<file path="config.mk">
export PLATFORM = ihp-sg13g2
export DESIGN_NAME = eth_tx_arbiter_flat
export DESIGN_NICKNAME = d
export VERILOG_FILES = /design/src/rtl/eth_tx_arbiter_if.sv /design/src/rtl/eth_tx_arbiter.sv /design/src/flat_wrapper.sv
export SDC_FILE = /design/constraint.sdc
export NUM_CORES = 1
export LEC_CHECK = 0
export BUFFER_PORTS_ARGS = -buffer_cell sg13g2_buf_4
export CAP_MARGIN = 30
export CORE_ASPECT_RATIO = 1.25
export CORE_MARGIN = 20
export CORE_UTILIZATION = 54
export DETAILED_ROUTE_END_ITERATION = 8
export PLACE_DENSITY = 0.92
export SLEW_MARGIN = 20
export SYNTH_ARGS = -nofsm -noshare
export SYNTH_HDL_FRONTEND = slang
export SYNTH_SLANG_ARGS = --single-unit
</file>
<file path="constraint.sdc">
create_clock -name CLK_125M -period 1.55 [get_ports CLK_125M]
set_clock_uncertainty 0.05 [all_clocks]
set_input_delay 0.2325 -clock CLK_125M [delete_from_list [all_inputs] [get_ports CLK_125M]]
set_output_delay 0.2325 -clock CLK_125M [all_outputs]
set_load 0.02 [all_outputs]
</file>
<file path="src/rtl/eth_tx_arbiter_if.sv">
// Stream bundle between the three frame generators, the TX arbiter and the RGMII TX MAC.
// master is the arbiter side; slave is the generators plus MAC side.
interface eth_tx_arbiter_if;
  logic [23:0] S_TDATA;
  logic [2:0]  S_TVALID;
  logic [2:0]  S_TLAST;
  logic [2:0]  S_TREADY;
  logic [7:0]  RGMII_TX_DATA;
  logic        RGMII_TX_VALID;
  logic        RGMII_TX_LAST;
  logic        RGMII_TX_READY;

  modport master (
    input  S_TDATA, S_TVALID, S_TLAST, RGMII_TX_READY,
    output S_TREADY, RGMII_TX_DATA, RGMII_TX_VALID, RGMII_TX_LAST
  );

  modport slave (
    output S_TDATA, S_TVALID, S_TLAST, RGMII_TX_READY,
    input  S_TREADY, RGMII_TX_DATA, RGMII_TX_VALID, RGMII_TX_LAST
  );
endinterface

</file>
<file path="src/rtl/eth_tx_arbiter.sv">
// Fixed-priority arbiter sharing the RGMII TX stream between the ARP, ICMP and UDP generators.
// It enforces an inter-frame gap and abandons frames that stall in transfer.
module eth_tx_arbiter #(
  parameter int unsigned IFG_CYCLES     = 12,
  parameter int unsigned TIMEOUT_CYCLES = 4096
) (
  input  logic              CLK_125M,
  input  logic              SYS_RST_N,
  input  logic [2:0]        REQ,
  eth_tx_arbiter_if.master  bus,
  output logic [2:0]        GRANT,
  output logic [2:0]        PENDING,
  output logic              BUSY,
  output logic              TIMEOUT_ERR
);

  localparam int unsigned IFG_EFF = (IFG_CYCLES == 0) ? 1 : IFG_CYCLES;
  localparam int unsigned IFG_W   = (IFG_EFF < 2) ? 1 : $clog2(IFG_CYCLES + 1);
  localparam int unsigned WD_W    = $clog2(TIMEOUT_CYCLES + 1);

  localparam logic [1:0] ST_IDLE = 2'd0;
  localparam logic [1:0] ST_XFER = 2'd1;
  localparam logic [1:0] ST_IFG  = 2'd2;

  logic [1:0]       state_q, state_d;
  logic [1:0]       sel_q, sel_d;
  logic [2:0]       grant_d, pending_d, clr_c;
  logic             busy_d, timeout_d;
  logic [WD_W-1:0]  wd_q, wd_d;
  logic [IFG_W-1:0] ifg_q, ifg_d;
  logic             beat_c;

  // Zero-latency mux: only the selected source reaches the MAC, and only while transferring.
  always_comb begin
    bus.RGMII_TX_DATA  = 8'h00;
    bus.RGMII_TX_VALID = 1'b0;
    bus.RGMII_TX_LAST  = 1'b0;
    bus.S_TREADY       = 3'b000;
    if (state_q == ST_XFER) begin
      case (sel_q)
        2'd1: begin
          bus.RGMII_TX_DATA  = bus.S_TDATA[15:8];
          bus.RGMII_TX_VALID = bus.S_TVALID[1];
          bus.RGMII_TX_LAST  = bus.S_TLAST[1];
          bus.S_TREADY       = {1'b0, bus.RGMII_TX_READY, 1'b0};
        end
        2'd2: begin
          bus.RGMII_TX_DATA  = bus.S_TDATA[23:16];
          bus.RGMII_TX_VALID = bus.S_TVALID[2];
          bus.RGMII_TX_LAST  = bus.S_TLAST[2];
          bus.S_TREADY       = {bus.RGMII_TX_READY, 2'b00};
        end
        default: begin
          bus.RGMII_TX_DATA  = bus.S_TDATA[7:0];
          bus.RGMII_TX_VALID = bus.S_TVALID[0];
          bus.RGMII_TX_LAST  = bus.S_TLAST[0];
          bus.S_TREADY       = {2'b00, bus.RGMII_TX_READY};
        end
      endcase
    end
  end

  assign beat_c = bus.RGMII_TX_VALID & bus.RGMII_TX_READY;

  // Next-state, grant, watchdog and gap counter.
  always_comb begin
    state_d   = state_q;
    sel_d     = sel_q;
    grant_d   = GRANT;
    clr_c     = 3'b000;
    wd_d      = wd_q;
    ifg_d     = ifg_q;
    timeout_d = 1'b0;
    case (state_q)
      ST_IDLE: begin
        if (PENDING != 3'b000) begin
          if (PENDING[0])      sel_d = 2'd0;
          else if (PENDING[1]) sel_d = 2'd1;
          else                 sel_d = 2'd2;
          grant_d = 3'(3'b001 << sel_d);
          clr_c   = grant_d;
          wd_d    = '0;
          state_d = ST_XFER;
        end
      end
      ST_XFER: begin
        if (beat_c && bus.RGMII_TX_LAST) begin
          grant_d = 3'b000;
          ifg_d   = '0;
          state_d = ST_IFG;
        end else if (beat_c) begin
          wd_d = '0;
        end else if (wd_q >= WD_W'(TIMEOUT_CYCLES - 1)) begin
          // Stalled frame is dropped as-is; the MAC never sees a synthesized LAST.
          wd_d      = WD_W'(TIMEOUT_CYCLES);
          timeout_d = 1'b1;
          grant_d   = 3'b000;
          ifg_d     = '0;
          state_d   = ST_IFG;
        end else begin
          wd_d = wd_q + WD_W'(1);
        end
      end
      ST_IFG: begin
        if (ifg_q == IFG_W'(IFG_EFF - 1)) state_d = ST_IDLE;
        else                              ifg_d   = ifg_q + IFG_W'(1);
      end
      default: state_d = ST_IDLE;
    endcase
    // A new request on the grant edge re-arms the bit, so the source is served again.
    pending_d = (PENDING & ~clr_c) | REQ;
    busy_d    = (state_d != ST_IDLE);
  end

  always_ff @(posedge CLK_125M or negedge SYS_RST_N) begin
    if (!SYS_RST_N) begin
      state_q     <= ST_IDLE;
      sel_q       <= 2'd0;
      GRANT       <= 3'b000;
      PENDING     <= 3'b000;
      BUSY        <= 1'b0;
      TIMEOUT_ERR <= 1'b0;
      wd_q        <= '0;
      ifg_q       <= '0;
    end else begin
      state_q     <= state_d;
      sel_q       <= sel_d;
      GRANT       <= grant_d;
      PENDING     <= pending_d;
      BUSY        <= busy_d;
      TIMEOUT_ERR <= timeout_d;
      wd_q        <= wd_d;
      ifg_q       <= ifg_d;
    end
  end

endmodule
</file>
<file path="src/flat_wrapper.sv">
// flat-port wrapper written by rule: the top's interface ports become plain ports
module eth_tx_arbiter_flat 
#(
  parameter int unsigned IFG_CYCLES     = 12,
  parameter int unsigned TIMEOUT_CYCLES = 4096
)
  (CLK_125M, SYS_RST_N, REQ, GRANT, PENDING, BUSY, TIMEOUT_ERR, bus_S_TDATA, bus_S_TVALID, bus_S_TLAST, bus_RGMII_TX_READY, bus_S_TREADY, bus_RGMII_TX_DATA, bus_RGMII_TX_VALID, bus_RGMII_TX_LAST);
  eth_tx_arbiter_if bus_i ();
  input  logic CLK_125M;
  input  logic SYS_RST_N;
  input  logic [2:0] REQ;
  output logic [2:0] GRANT;
  output logic [2:0] PENDING;
  output logic BUSY;
  output logic TIMEOUT_ERR;
  input wire logic [$bits(bus_i.S_TDATA)-1:0] bus_S_TDATA;
  input wire logic [$bits(bus_i.S_TVALID)-1:0] bus_S_TVALID;
  input wire logic [$bits(bus_i.S_TLAST)-1:0] bus_S_TLAST;
  input wire logic [$bits(bus_i.RGMII_TX_READY)-1:0] bus_RGMII_TX_READY;
  output wire logic [$bits(bus_i.S_TREADY)-1:0] bus_S_TREADY;
  output wire logic [$bits(bus_i.RGMII_TX_DATA)-1:0] bus_RGMII_TX_DATA;
  output wire logic [$bits(bus_i.RGMII_TX_VALID)-1:0] bus_RGMII_TX_VALID;
  output wire logic [$bits(bus_i.RGMII_TX_LAST)-1:0] bus_RGMII_TX_LAST;
  assign bus_i.S_TDATA = bus_S_TDATA;
  assign bus_i.S_TVALID = bus_S_TVALID;
  assign bus_i.S_TLAST = bus_S_TLAST;
  assign bus_i.RGMII_TX_READY = bus_RGMII_TX_READY;
  assign bus_S_TREADY = bus_i.S_TREADY;
  assign bus_RGMII_TX_DATA = bus_i.RGMII_TX_DATA;
  assign bus_RGMII_TX_VALID = bus_i.RGMII_TX_VALID;
  assign bus_RGMII_TX_LAST = bus_i.RGMII_TX_LAST;
  eth_tx_arbiter #(.IFG_CYCLES(IFG_CYCLES), .TIMEOUT_CYCLES(TIMEOUT_CYCLES)) u_core (.CLK_125M(CLK_125M), .SYS_RST_N(SYS_RST_N), .REQ(REQ), .bus(bus_i), .GRANT(GRANT), .PENDING(PENDING), .BUSY(BUSY), .TIMEOUT_ERR(TIMEOUT_ERR));
endmodule
</file>
-- Word-level counts from Yosys, hierarchy flattened
Index checks and enable logic that the tools add are counted.
- multiplexer cells: 39
- shifts and indexed selects: 1
- div/mod/pow operators: 0
- equality and inequality tests: 10
- order comparisons: 1
- multiply operators: 0
- add/sub/neg operators: 2
- reductions and logical operators: 10
- bitwise logic cells: 4
- operators by type and width (cell ; number):
    two-way mux 13 bit ; 4
    one-hot mux 13 bit (2 select lines) ; 1
    two-way mux 3 bit ; 7
    two-way mux 2 bit ; 9
    two-way mux 4 bit ; 4
    one-hot mux 8 bit (2 select lines) ; 1
    adder 13 x 1 -> 13 bit (second input constant) ; 1
    greater-or-equal comparator 13 x 12 -> 1 bit (second input constant) ; 1
    one-hot mux 3 bit (2 select lines) ; 2
    two-way mux 8 bit ; 1
    one-hot mux 4 bit (2 select lines) ; 1
    AND reduction 4 bit ; 2
    two-way mux 1 bit ; 6
    != test 3 bit (second input constant) ; 2
    one-hot mux 2 bit (3 select lines) ; 1
    nonzero test 2 bit ; 3
    adder 4 x 1 -> 4 bit (second input constant) ; 1
    == test 2 x 1 -> 1 bit (second input constant) ; 2
    == test 2 bit (second input constant) ; 2
    == test 4 bit (second input constant) ; 1
    != test 2 bit (second input constant) ; 2
    one-hot mux 1 bit (2 select lines) ; 2
    bitwise AND 3 bit ; 1
    inverter 3 bit ; 1
    9 further kinds ; 9
- register bits after elaboration: 29
- memories kept: 0
- word-level logic and storage cells: 75
- ROM bits: 0
- bits in latches: 0
- output and inout bits: 21
- bits in writable memories: 0

-- Logic depth before layout (Yosys ltp)
Gate-level depths: netlist of run 1.
- word-level depth: 10
- mapped depth: 8
- depth with buffers taken out: 5

-- Worst setup path before layout of run 1
Ideal clock, no wire load.
- path type: flip-flop to flip-flop
- start point: reg u_core.sel_q[0]
- end point: reg u_core.GRANT[0]
- clock period less this slack: 1332 ps
- cell stages (with the launch flop): 7
- slack: 218 ps
- path buffers: 1
- data arrival time: 1164 ps
- library setup time: 118 ps
- cell sequence: dfrbpq_1 buf_8 mux2_1 a221oi_1 nand3_1 and3_1 mux2_1
- longest elaborated chain between the ends: 7
- RTL lines (item ; line ; RTL):
    from (decl) ; eth_tx_arbiter.sv:26 ; logic [1:0] sel_q, sel_d;
    from (signal assigned) ; eth_tx_arbiter.sv:127 ; sel_q <= sel_d;
    == test 2 bit or == test 2 x 1 -> 1 bit (tied branches) ; eth_tx_arbiter.sv:40 ; case (sel_q)
    one-hot mux 1 bit (2 select lines) ; eth_tx_arbiter.sv:40 ;
    two-way mux 1 bit ; eth_tx_arbiter.sv:39 ; if (state_q == ST_XFER) begin
    bitwise AND 1 bit ; eth_tx_arbiter.sv:63 ; assign beat_c = bus.RGMII_TX_VALID & bus.RGMII_TX_READY;
    logical AND 1 bit ; eth_tx_arbiter.sv:87 ; if (beat_c && bus.RGMII_TX_LAST) begin
    != test 3 bit (no line) or two-way mux 3 bit (tied branches) ; n/a ;
    AND reduction 4 bit (no line) or one-hot mux 3 bit (2 select lines) (tied branches) ; n/a ;
    to (signal assigned) ; eth_tx_arbiter.sv:128 ; GRANT <= grant_d;
    to (decl) ; eth_tx_arbiter.sv:11 ; output logic [2:0] GRANT,
Several ways; a longest one is shown, not always the timed one.
A chain may end at the register's enable or synchronous reset.

-- Worst setup path after layout of run 1
- start point: reg u_core.sel_q[0]
- end point: out bus_RGMII_TX_DATA[0]
- longest elaborated chain between the ends: 3
- RTL lines (item ; line ; RTL):
    == test 2 bit or == test 2 x 1 -> 1 bit (tied branches) ; eth_tx_arbiter.sv:40 ;
    one-hot mux 8 bit (2 select lines) (*) ; eth_tx_arbiter.sv:40 ;
    two-way mux 8 bit (*) ; eth_tx_arbiter.sv:39 ;
    to (decl) ; flat_wrapper.sv:21 ; output wire logic [$bits(bus_i.RGMII_TX_DATA)-1:0] bus_RGMII_TX_DATA;
Mark *: on every way between the ends. The rest lies on a longest branch, timed or not.

==> results.txt, run 1 <==
----------------------------------------------------
[Die]
  Initial core utilization ... about three fifths
  Number of top-level pins ... 57
  Chip width ... between 100 and 150 um
  Height of the chip ... approximately 130 um
  Well-Tap Cells ... 0
  Number of placement rows ... 22
  Die Outline Area ... ~14000 um2
  Placeable core area ... ~6000 um2

[Critical path]
  Critical Path, Cell by Cell ... buf_2 -> buf_4 -> mux2_1 -> nor2_1 -> nor3_1 -> buf_4
  Maximum fanout along the worst path ... 8
  Combined buffer and inverter count along the critical path ... 3
  Last element of the critical path ... bus_RGMII_TX_DATA[0]
  Arrival time reported for the critical path endpoint ... 1.18 ns
  Critical Path Most Common Cell ... sg13g2_buf_4
  Critical Path Start ... u_core.sel_q[0]
  Kind of cell adding the most delay to the critical path ... buffers and inverters
  Startpoint class of the critical path ... flip-flop
  Reg-to-reg critical path startpoint ... u_core.sel_q[0]
  Critical path depth ... 6
  Slowest cell delay on critical path ... around 0.23 ns
  Cell with the biggest individual delay on the critical path ... sg13g2_dfrbpq_1
  Depth of the worst register-to-register path ... 7
  Setup slack of the worst register-to-register path ... 0.16 ns
  Worst endpoint required time ... roughly 1.3 ns
  Reg-to-reg critical path endpoint ... u_core.wd_q[3]
  Critical path type ... flip-flop to output pin
  Worst Setup End Kind ... output pin

[STA]
  Highest achievable clock rate ... 681.7 MHz
  Minimum period implied by the final worst setup slack ... 1.467 ns
  Pins over their fanout limit ... 0
  Worst slew margin relative to its limit ... 90.96%
  Count of endpoints failing hold in the final timing report ... 0
  Portion of the clock cycle consumed by the worst path in the final layout ... a little over nine tenths
  Final setup violation count ... 0
  Fin. max-slew vios ... 0
  Tightest Pin Transition ... between 0.2 and 0.25 ns

[Clock network]
  Number of clock sinks ... 29
  H-Tree Level Count ... 3
  Hold-fix buffers, CTS ... 0
  TritonCTS Buffers ... 9
  Maximum clock insertion buffer count ... 2
  Clock-pin slew on the worst setup and hold paths ... 0.04 ns
  Root Buffer ... sg13g2_buf_4
  Worst-Skew Late Latency ... 0.21 ns
  Clock tree from TritonCTS ... built

[Global route]
  Grt ovf ... 0
  Tot GR Track Use ... under 10%
  Largest net degree at the start of global routing ... 9
  Via count of the first global-routing pass ... 1772
  Global-route wire length before repair ... ~11000 um
  Number of antenna violations at the first check in global routing ... 0

[Power and ir drop]
  Power share of the clock group ... 12.5%
  Fraction of power consumed by sequential logic ... 43.2%
  Power density of the placed cells ... a little over 700 nW/um2
  Sw Pwr ... between 1 and 1.5 mW
  Switch share ... 32.39%
  Gate power share ... between 40% and 50%
  Worst IR drop on VDD ... between 0.006 and 0.007 V
  Cell internal power dissipation ... approximately 2.1 mW
  P_leak ... roughly 130 nW

[Detailed routing]
  Vias/cell ... around 6.1
  Via count of the routed design ... between 1500 and 2000
  Wire length after detailed routing ... approximately 7400 um
  Post-detailed-route DRC marker count ... 0
  Pre-Repair DR Iteration Count ... 4
  Drt first-iter violations ... 92
  Average wire length per cell after detail routing ... about 25 um
  Number of routed nets with antenna violations ... 0

[Placed design]
  Gp weighted congestion ... roughly 0.53
  Count of port buffers added during placement ... 56
  Area after DPL ... 4269 um2
  Hpwl dp ... around 6000 um

[Final layout]
  Antenna cell count ... 0
  Layout cell share with drive strength beyond 1 ... roughly a quarter
  Post-layout net count ... approximately 340
  Register Area ... about 1400 um2
  Final cell utilization of the core ... approximately three quarters
  Total area of multi-input combinational cells ... 1823 um2
  Relative area change from synthesis to final layout ... 29.12%
  Number of inserted filler cells in the final layout ... approximately 260
  Post-layout instance area ... roughly 4400 um2

[Synth]
  Synthesized netlist cell count ... 224
  Post-synthesis average cell area ... ~15 um2
  Sequential-to-total area share from yosys stat ... between 40% and 50%
  Netlist area before placement ... 3446 um2
  Total nets after synthesis ... 260
  Number of storage elements in the synthesis netlist ... 29
  Synth unique cells ... 26
  Number of synthesis warnings ... 1

[Flow run]
  Max-cap viol count ... 0

[Outcome]
  Result of the run ... finished clean

[Min path]
  HP Class ... input port to flip-flop

----------------------------------------------------
## cell usage in the layout (no fill, tap or decap), drive strengths merged, types with 6 or more instances in the layout
cell / synthesis / final
a21oi: 15 / 15
nor2: 23 / 23
nand3: 11 / 11
and3: 9 / 9
buf: 13 / 87
dfrbpq: 29 / 29
o21ai: 10 / 10
nand2b: 9 / 9
a22oi: 6 / 6
nor3: 12 / 12
inv: 12 / 15
and2: 10 / 10
nand4: 7 / 7
nand2: 10 / 10
nor2b: 6 / 6
mux2: 24 / 24
## worst min-delay path by stage
| stage | slack (ns) | cells past startpoint | endpoint | startpoint |
|---|---|---|---|---|
| floorplan | 0.21 | 2 | u_core.wd_q[11] | u_core.wd_q[11] |
| global placement | 0.23 | 2 | u_core.wd_q[11] | u_core.wd_q[11] |
| detailed placement | 0.23 | 2 | u_core.wd_q[11] | u_core.wd_q[11] |
| CTS | 0.12 | 2 | u_core.PENDING[0] | REQ[0] |
| global route | 0.11 | 2 | u_core.PENDING[0] | REQ[0] |
| finish | 0.12 | 2 | u_core.PENDING[0] | REQ[0] |
## stage by stage
step / hold slack, ns / instances / TNS (ns) / setup WS [ns] / total power [mW]
floorplan: 0.2121 / 224 / 0 / 0.2182 / 2.282
global placement: 0.2267 / 287 / 0 / 0.1740 / 2.698
detailed placement: 0.2288 / 287 / 0 / 0.1305 / 2.741
CTS: 0.1156 / 299 / 0 / 0.06251 / 3.145
global route: 0.1087 / 301 / -0.01414 / -0.01126 / 3.332
finish: 0.1226 / 301 / 0 / 0.08308 / 3.164
## repair_timing
action	CTS	global route
setup buffers	0	2
endpoints found under the setup margin	8	6
pin swaps	0	1
gates resized for setup	3	2
## cells in the mapped netlist (all sizes together)
| cell type | number | area share [%] |
|---|---|---|
| and2 | 10 | 2.6 |
| a221oi | 2 | 0.84 |
| nand2b | 9 | 2.4 |
| o21ai | 10 | 2.6 |
| a21oi | 15 | 3.9 |
| nor4 | 1 | 0.32 |
| nor2 | 23 | 4.8 |
| xor2 | 3 | 1.3 |
| and4 | 3 | 1.3 |
| nand3b | 3 | 1.1 |
| nand3 | 11 | 2.9 |
| buf | 13 | 3.9 |
| dfrbpq | 29 | 41 |
| nor2b | 6 | 1.6 |
| nand4 | 7 | 2.2 |
| a22oi | 6 | 1.9 |
| mux2 | 24 | 13 |
| a21o | 3 | 1.1 |
| nand2 | 10 | 2.1 |
| nor3 | 12 | 3.2 |
| inv | 12 | 1.9 |
| and3 | 9 | 3.3 |
| or2 | 3 | 0.79 |
## area by class of cell
cell class	count	share of cell area (%)
sequential	29	31.93
clock buffer	9	2.936
clock inverter	3	0.3670
inverter	12	1.468
multi-input combinational	170	40.99
timing repair buffer	78	22.31
## sequential cells by signal (all words and copies together), names as in the netlist
signal / flops
u_core.wd_q: 13
u_core.sel_q: 2
u_core.PENDING: 3
u_core.GRANT: 3
u_core.state_q: 2
u_core.TIMEOUT_ERR: 1
u_core.ifg_q: 4
u_core.BUSY: 1
## power by group through the flow
stage / Sequential, mW / Clock [mW] / Combinational (mW)
detailed placement: 1.37 / 0 / 1.37
floorplan: 1.36 / 0 / 0.925
global placement: 1.37 / 0 / 1.33
CTS: 1.36 / 0.402 / 1.38
finish: 1.37 / 0.395 / 1.40
global route: 1.38 / 0.438 / 1.51
## cells by family after synthesis
group           synth area share, %
compound gates                10.42
simple gates                  28.60
flops                         41.23
buf+inv                       5.846
xor+xnor                      1.264
mux                           12.64
## layer usage
| layer | GRT usage [%] | vias to the layer above | routed length, um |
|---|---|---|---|
| Metal5 | 0 | - | 0 |
| Metal2 | 21.38 | 830 | 4304 |
| Metal3 | 9.253 | 58 | 2685 |
| Metal4 | 0.1739 | 0 | 384 |
| Metal1 | - | 962 | - |
Power figures use the tool's default switching activity.
==> run 2: changes to the inputs <==
Settings changed: ABC_AREA from default to 1, CORE_UTILIZATION 54 to 52, PLACE_DENSITY 0.92 to 0.91.
==> results.txt, run 2 <==
----------------------------------------------------
[Critical path]
  Startpoint class of the critical path ... flip-flop
  Critical Path, Cell by Cell ... xor2_1 -> inv_1 -> nand2_1 -> a21oi_1 -> buf_4
  Arrival time reported for the critical path endpoint ... 1.13 ns (-0.05 ns)
  Kind of cell adding the most delay to the critical path ... buffers and inverters
  Maximum fanout along the worst path ... 8 (unchanged)
  Cell with the biggest individual delay on the critical path ... sg13g2_dfrbpq_1
  Combined buffer and inverter count along the critical path ... 2 (-1)
  Worst endpoint required time ... 1.27 ns (about the same)
  Critical path type ... flip-flop to output pin
  Worst Setup End Kind ... output pin
  Slowest cell delay on critical path ... 0.25 ns (+0.02 ns)

[Flow run]
  Max-cap viol count ... 0 (unchanged)

[Die]
  Chip width ... 108.2 um (-2.9%)
  Number of top-level pins ... 57 (unchanged)
  Die Outline Area ... 13560 um2 (-5.9%)
  Number of placement rows ... 21 (-4.5%)
  Placeable core area ... 5372 um2 (-9.1%)
  Height of the chip ... 125.3 um (-3.1%)
  Initial core utilization ... 56.33% (-2.0 points)
  Well-Tap Cells ... 0 (unchanged)

[Detailed routing]
  Pre-Repair DR Iteration Count ... 4 (unchanged)
  Wire length after detailed routing ... 6625 um (-10%)
  DRT Metal2 WL ... 3467 um (-19%)
  Via count of the routed design ... 1616 (-13%)
  Drt first-iter violations ... 84 (-8.7%)
  Number of routed nets with antenna violations ... 0 (unchanged)
  Routed Metal3 length ... 2982 um (+11%)
  Post-detailed-route DRC marker count ... 0 (unchanged)
  Average wire length per cell after detail routing ... 22.92 um (-6.4%)
  Routed wire length on Metal4 ... 175 um (-54%)
  Vias/cell ... 5.592 (-9.0%)

[Outcome]
  Result of the run ... finished clean

[Clock network]
  Maximum clock insertion buffer count ... 2 (unchanged)
  Hold-fix buffers, CTS ... 0 (unchanged)
  Clock-pin slew on the worst setup and hold paths ... 0.04 ns (about the same)
  Root Buffer ... sg13g2_buf_4
  H-Tree Level Count ... 3 (unchanged)
  Number of buffers inserted by post-CTS setup repair ... 0 (unchanged)
  Post_cts resized ... 0 (-3)
  Worst-Skew Late Latency ... 0.21 ns (about the same)
  Number of clock sinks ... 29 (unchanged)
  Clock tree from TritonCTS ... built
  TritonCTS Buffers ... 9 (unchanged)

[Synth]
  Most instantiated library cell after synthesis ... sg13g2_nand2_1
  Multiplexer area fraction after synthesis ... 0% (-13 points)
  Area share of xor/xnor cells in the synthesized design ... 3.837% (+2.6 points)
  Total nets after synthesis ... 251 (-3.5%)
  Number of storage elements in the synthesis netlist ... 29 (unchanged)
  Yosys top cell area share ... 46.95% (+5.7 points)
  Number of synthesis warnings ... 1 (unchanged)
  Most numerous cell types in the synthesized netlist ... sg13g2_nand2_1, sg13g2_dfrbpq_1, sg13g2_inv_1
  Synth unique cells ... 24 (-7.7%)
  Leading post-synthesis cells by cell area ... sg13g2_dfrbpq_1, sg13g2_nand2_1, sg13g2_nor2_1
  Post-synthesis average cell area ... 14.08 um2 (-8.5%)
  Netlist area before placement ... 3026 um2 (-12%)
  Sequential-to-total area share from yosys stat ... 46.95% (+5.7 points)
  Compound-cell area share of the yosys netlist ... 14.44% (+4.0 points)
  Library cell occupying the most area in the post-synthesis netlist ... sg13g2_dfrbpq_1
  Top_reg_cell synth ... sg13g2_dfrbpq_1
  Combinational family with the most area after synthesis ... simple AND/OR/NAND/NOR gates
  Simple-gate share of the synthesized area ... 27.28% (-1.3 points)
  Synthesized netlist cell count ... 215 (-4.0%)

[STA]
  Minimum period implied by the final worst setup slack ... 1.408 ns (-0.05926 ns)
  Highest achievable clock rate ... 710.4 MHz (+4.2%)
  Portion of the clock cycle consumed by the worst path in the final layout ... 90.82% (-3.8 points)
  Count of endpoints failing hold in the final timing report ... 0 (unchanged)
  Final setup violation count ... 0 (unchanged)
  Fin worst setup slack ... 0.1423 ns (+0.05926 ns)
  Setup tns final ... 0 ns (unchanged)
  Unrepaired setup endpoints after global routing ... false
  Pins over their fanout limit ... 0 (unchanged)
  Tightest Pin Transition ... 0.2037 ns (-0.02298 ns)
  Fin. max-slew vios ... 0 (unchanged)
  Worst slew margin relative to its limit ... 91.88% (+0.92 points)

[Final layout]
  Largest register by flop count ... u_core.wd_q
  Number of inserted filler cells in the final layout ... 275 (+6.2%)
  Top flop regs ... u_core.wd_q (13), u_core.ifg_q (4)
  Relative area change from synthesis to final layout ... 32.55%
  Antenna cell count ... 0 (unchanged)
  Leading cell types in the layout, fill and taps excluded ... sg13g2_buf_4, sg13g2_nand2_1, sg13g2_inv_1, sg13g2_dfrbpq_1, sg13g2_nor2_1
  Commonest non-fill, non-tap cell in the layout ... sg13g2_buf_4
  Layout cell share with drive strength beyond 1 ... 30.80% (+7.5 points)
  Post-layout net count ... 324 (-3.6%)
  Max reg flops ... 13 (unchanged)

[Min path]
  HP Class ... input port to flip-flop

[Power and ir drop]
  P_leak ... 109.7 nW (-12%)
  Power density of the placed cells ... 676.0 nW/um2 (-4.9%)
  Worst IR drop on VDD ... 0.008204 V (+19%)

[Global route]
  Busiest layer in global routing ... Metal2
  Metal2 Usage GRT ... 18.94% (-2.4 points)
  Metal4 track demand over resource ... 0.1435% (-0.030 points)
  Number of antenna violations at the first check in global routing ... 0 (unchanged)
  Via count of the first global-routing pass ... 1577 (-11%)
  Largest net degree at the start of global routing ... 9 (unchanged)
  GR Layer Usage Metal3 ... 11.00% (+1.7 points)
  Tot GR Track Use ... 7.234% (about the same)
  Global-route wire length before repair ... 10530 um (-6.3%)
  Grt ovf ... 0 (unchanged)

[Placed design]
  Count of port buffers added during placement ... 56 (unchanged)
  Worst setup slack after placement ... 0.2151 ns (+0.08459 ns)
  Hpwl dp ... 5628 um (-6.2%)
  Gp weighted congestion ... 0.6226 (+17%)

----------------------------------------------------
run 2: changes by cell type in the layout (fill, tap and decap cells not counted), sizes merged, moves of 7 or more:
cell / previous run / this run
xnor2: 0 / 7
and2: 10 / 0
nor3: 12 / 1
buf: 87 / 74
mux2: 24 / 0
inv: 15 / 34
nor2: 23 / 30
and3: 9 / 0
nand2: 10 / 48
run 2: path summary, 6_finish.rpt:
kind	depth (start not counted)	slack [ns]	end	startpoint
max reg2reg	10	0.20	u_core.wd_q[1]	u_core.sel_q[1]
max in group asynchronous	3	0.87	u_core.wd_q[12]	SYS_RST_N
min reg2reg	2	0.24	u_core.wd_q[11]	u_core.wd_q[11]
min	2	0.13	u_core.PENDING[2]	REQ[2]
max	5	0.14	bus_RGMII_TX_DATA[3]	u_core.sel_q[1]
min in group asynchronous	1	0.16	u_core.PENDING[1]	SYS_RST_N
run 2: cell families (layout without fill, tap and decap cells):
kind of cell              Yosys count  after routing
AOI/OAI and AO/OA                  43             43
xor gates and xnor gates            8              8
buffers and inverters              34            108
DFF                                29             29
and+or+nand+nor                   101            101
run 2: power by group:
group	total [mW]	internal, mW	switching, mW
registers	1.24	1.18	0.0623
clock network	0.392	0.217	0.175
logic	1.08	0.434	0.645
run 2: area by class of cell:
class                      instances  area (um2)  share of cell area, %
timing repair buffer              65       883.6                  22.03
clock buffer                       9       130.6                  3.256
sequential                        29        1421                  35.41
inverter                          31       181.4                  4.523
multi-input combinational        152        1379                  34.37
clock inverter                     3       16.33                 0.4071
run 2: per-stage QoR:
| step | util (%) | cells | hold slack [ns] | instance area (um2) | power [mW] |
|---|---|---|---|---|---|
| floorplan | - | 215 | 0.2118 | 3026 | 1.915 |
| global placement | 71.90 | 277 | 0.2265 | 3863 | 2.298 |
| detailed placement | 71.90 | 277 | 0.2260 | 3863 | 2.330 |
| CTS | 74.64 | 289 | 0.1178 | 4010 | 2.728 |
| global route | 74.67 | 289 | 0.1092 | 4012 | 2.869 |
| finish | 74.67 | 289 | 0.1260 | 4012 | 2.712 |
run 2: per-layer routing:
layer / vias to the layer above / share of wire [%]
Metal3: 37 / 45
Metal5: - / 0
Metal1: 861 / -
Metal4: 0 / 2.6
Metal2: 718 / 52
==> run 3: changes to the inputs <==
Settings changed: CAP_MARGIN 30 to default, CORE_UTILIZATION 52 to 47, PLACE_DENSITY 0.91 to 0.87.
Clock period 1.55 ns to 1.2 ns, I/O delays scaled along.
==> results.txt, run 3 (same netlist as run 2, synthesis figures left out) <==
----------------------------------------------------
[Outcome]
  Result of the run ... complete, but fails checks
  Failing checks ... negative setup slack

[Clock network]
  TritonCTS Buffers ... 9 (unchanged)
  Number of clock sinks ... 29 (unchanged)
  H-Tree Level Count ... 3 (unchanged)
  Clock-pin slew on the worst setup and hold paths ... 0.04 ns (about the same)
  Maximum clock insertion buffer count ... 2 (unchanged)
  Root Buffer ... sg13g2_buf_4
  Worst-Skew Late Latency ... 0.21 ns (about the same)
  Hold-fix buffers, CTS ... 0 (unchanged)
  Clock tree from TritonCTS ... built

[STA]
  Tightest Pin Transition ... 0.1999 ns (-0.003795 ns)
  Minimum period implied by the final worst setup slack ... approximately 1.2 ns
  Final setup violation count ... 22 (+22)
  Fin. max-slew vios ... 0 (unchanged)
  Min Hold Slack ... 0.07759 ns (-0.04845 ns)
  Highest achievable clock rate ... 802.1 MHz
  Fin worst setup slack ... -0.04672 ns (-0.1891 ns)
  Worst slew margin relative to its limit ... 92.03% (+0.15 points)
  Unrepaired setup endpoints after global routing ... true
  Setup tns final ... -0.6358 ns (-0.6358 ns)
  Portion of the clock cycle consumed by the worst path in the final layout ... 103.9%
  Count of endpoints failing hold in the final timing report ... 0 (unchanged)
  Pins over their fanout limit ... 0 (unchanged)

[Final layout]
  Final cell utilization of the core ... 72.54% (-2.1 points)
  Post-layout instance area ... 4511 um2 (+12%)
  Commonest non-fill, non-tap cell in the layout ... sg13g2_buf_4
  Relative area change from synthesis to final layout ... 49.04%
  Top flop regs ... u_core.wd_q (13), u_core.ifg_q (4)
  Number of inserted filler cells in the final layout ... 273 (-0.73%)
  Antenna cell count ... 0 (unchanged)
  Layout cell share with drive strength beyond 1 ... 40.44% (+9.6 points)
  Leading cell types in the layout, fill and taps excluded ... sg13g2_buf_4, sg13g2_nand2_1, sg13g2_inv_1
  Largest register by flop count ... u_core.wd_q
  Number of standard cells in the final layout excluding fillers ... 319 (+10%)
  Max reg flops ... 13 (unchanged)
  Post-layout net count ... 354 (+9.3%)

[Power and ir drop]
  Worst IR drop on VDD ... 0.01333 V (+62%)
  Power density of the placed cells ... 918.8 nW/um2 (+36%)
  P_leak ... 146.8 nW (+34%)

[Placed design]
  Count of port buffers added during placement ... 56 (unchanged)
  Area after DPL ... 4041 um2 (+4.6%)
  Hpwl dp ... 5790 um (+2.9%)
  Instance count after placement with tap cells included ... 296 (+6.9%)
  Gp weighted congestion ... 0.5926 (-4.8%)

[Die]
  Height of the chip ... 129.7 um (+3.5%)
  Die Outline Area ... 14500 um2 (+6.9%)
  Chip width ... 111.8 um (+3.3%)
  Initial core utilization ... 48.67% (-7.7 points)
  Number of placement rows ... 23 (+9.5%)
  Well-Tap Cells ... 0 (unchanged)
  Placeable core area ... 6218 um2 (+16%)
  Number of top-level pins ... 57 (unchanged)

[Critical path]
  Worst endpoint required time ... 1.25 ns (-0.02 ns)
  Worst Setup End Kind ... flip-flop
  Maximum fanout along the worst path ... 5 (-3)
  Depth of the worst register-to-register path ... 12 (+2)
  Arrival time reported for the critical path endpoint ... 1.29 ns (+0.16 ns)
  Critical path type ... flip-flop to flip-flop
  Startpoint class of the critical path ... flip-flop

[Global route]
  Grt ovf ... 0 (unchanged)
  Largest net degree at the start of global routing ... 9 (unchanged)
  Via count of the first global-routing pass ... 1758 (+11%)
  Tot GR Track Use ... 7.052% (-0.18 points)
  Number of antenna violations at the first check in global routing ... 0 (unchanged)
  Global-route wire length before repair ... 11260 um (+6.9%)

[Min path]
  HP Class ... input port to flip-flop
  Hold path cells ... 2 (unchanged)

[Detailed routing]
  Drt first-iter violations ... 81 (-3.6%)
  DRT Metal2 WL ... 3990 um (+15%)
  Wire length after detailed routing ... 7503 um (+13%)
  Number of routed nets with antenna violations ... 0 (unchanged)
  Routed wire length on Metal4 ... 189 um (+8.0%)
  Post-detailed-route DRC marker count ... 0 (unchanged)
  Average wire length per cell after detail routing ... 23.52 um (+2.6%)
  Vias/cell ... 5.470 (-2.2%)
  Routed Metal3 length ... 3323 um (+11%)
  Via count of the routed design ... 1745 (+8.0%)
  Topmost layer with routed signal wires ... Metal4
  Pre-Repair DR Iteration Count ... 4 (unchanged)

[Flow run]
  Max-cap viol count ... 0 (unchanged)

----------------------------------------------------
## run 3: final timing paths
path                       slack, ns           endpoint             from
setup / recovery               -0.05    u_core.GRANT[2]  u_core.sel_q[0]
hold / removal                  0.08  u_core.PENDING[0]           REQ[0]
setup reg to reg               -0.05    u_core.GRANT[2]  u_core.sel_q[0]
hold reg to reg                 0.24    u_core.ifg_q[3]  u_core.ifg_q[3]
max in group asynchronous       0.70  u_core.PENDING[1]        SYS_RST_N
min in group asynchronous       0.13     u_core.wd_q[4]        SYS_RST_N
## run 3: where the power goes
part	total [mW]	internal, mW	switching [mW]
Clock	0.506	0.281	0.225
Combinational	2.04	0.985	1.05
Sequential	1.60	1.52	0.0788
## run 3: repair_timing
action                     CTS  global route
resized for setup           20            31
pin swaps                    9            12
hold endpoints to repair     0             0
setup buffers                5             7
setup endpoints to repair   26            34
## run 3: metal layers
layer	vias to the layer above	track usage (%)
Metal5	-	0
Metal4	0	0
Metal3	34	11.45
Metal2	791	17.42
Metal1	920	-
## run 3: cell type report
class / instances / area, um2 / share of cell area (%)
Inverter: 31 / 197.8 / 4.385
Timing Repair Buffer: 95 / 1268 / 28.12
Clock inverter: 3 / 16.33 / 0.3620
Clock buffer: 9 / 130.6 / 2.896
Sequential cell: 29 / 1424 / 31.58
Multi-Input combinational cell: 152 / 1473 / 32.66
## run 3: metrics by stage
stage / setup slack [ns] / power [mW]
final: -0.04672 / 4.144
after global routing: -0.1292 / 4.355
after global placement: 0.02786 / 3.170
after detailed placement: -0.04079 / 3.207
after CTS: -0.04000 / 3.901
after floorplan: 0.07807 / 2.473
## run 3: worst max-delay path, cell delays in order (launching register included)
cell	delay (ns)
sg13g2_dfrbpq_2	0.21
sg13g2_inv_4	0.04
sg13g2_buf_2	0.08
sg13g2_nand3_1	0.08
sg13g2_nand2_1	0.06
sg13g2_nor2_2	0.05
sg13g2_nor2b_2	0.10
sg13g2_nor2b_2	0.06
sg13g2_nand2_2	0.07
sg13g2_nand3_1	0.14
sg13g2_buf_2	0.13
sg13g2_nand2_2	0.04
sg13g2_nand2_2	0.03
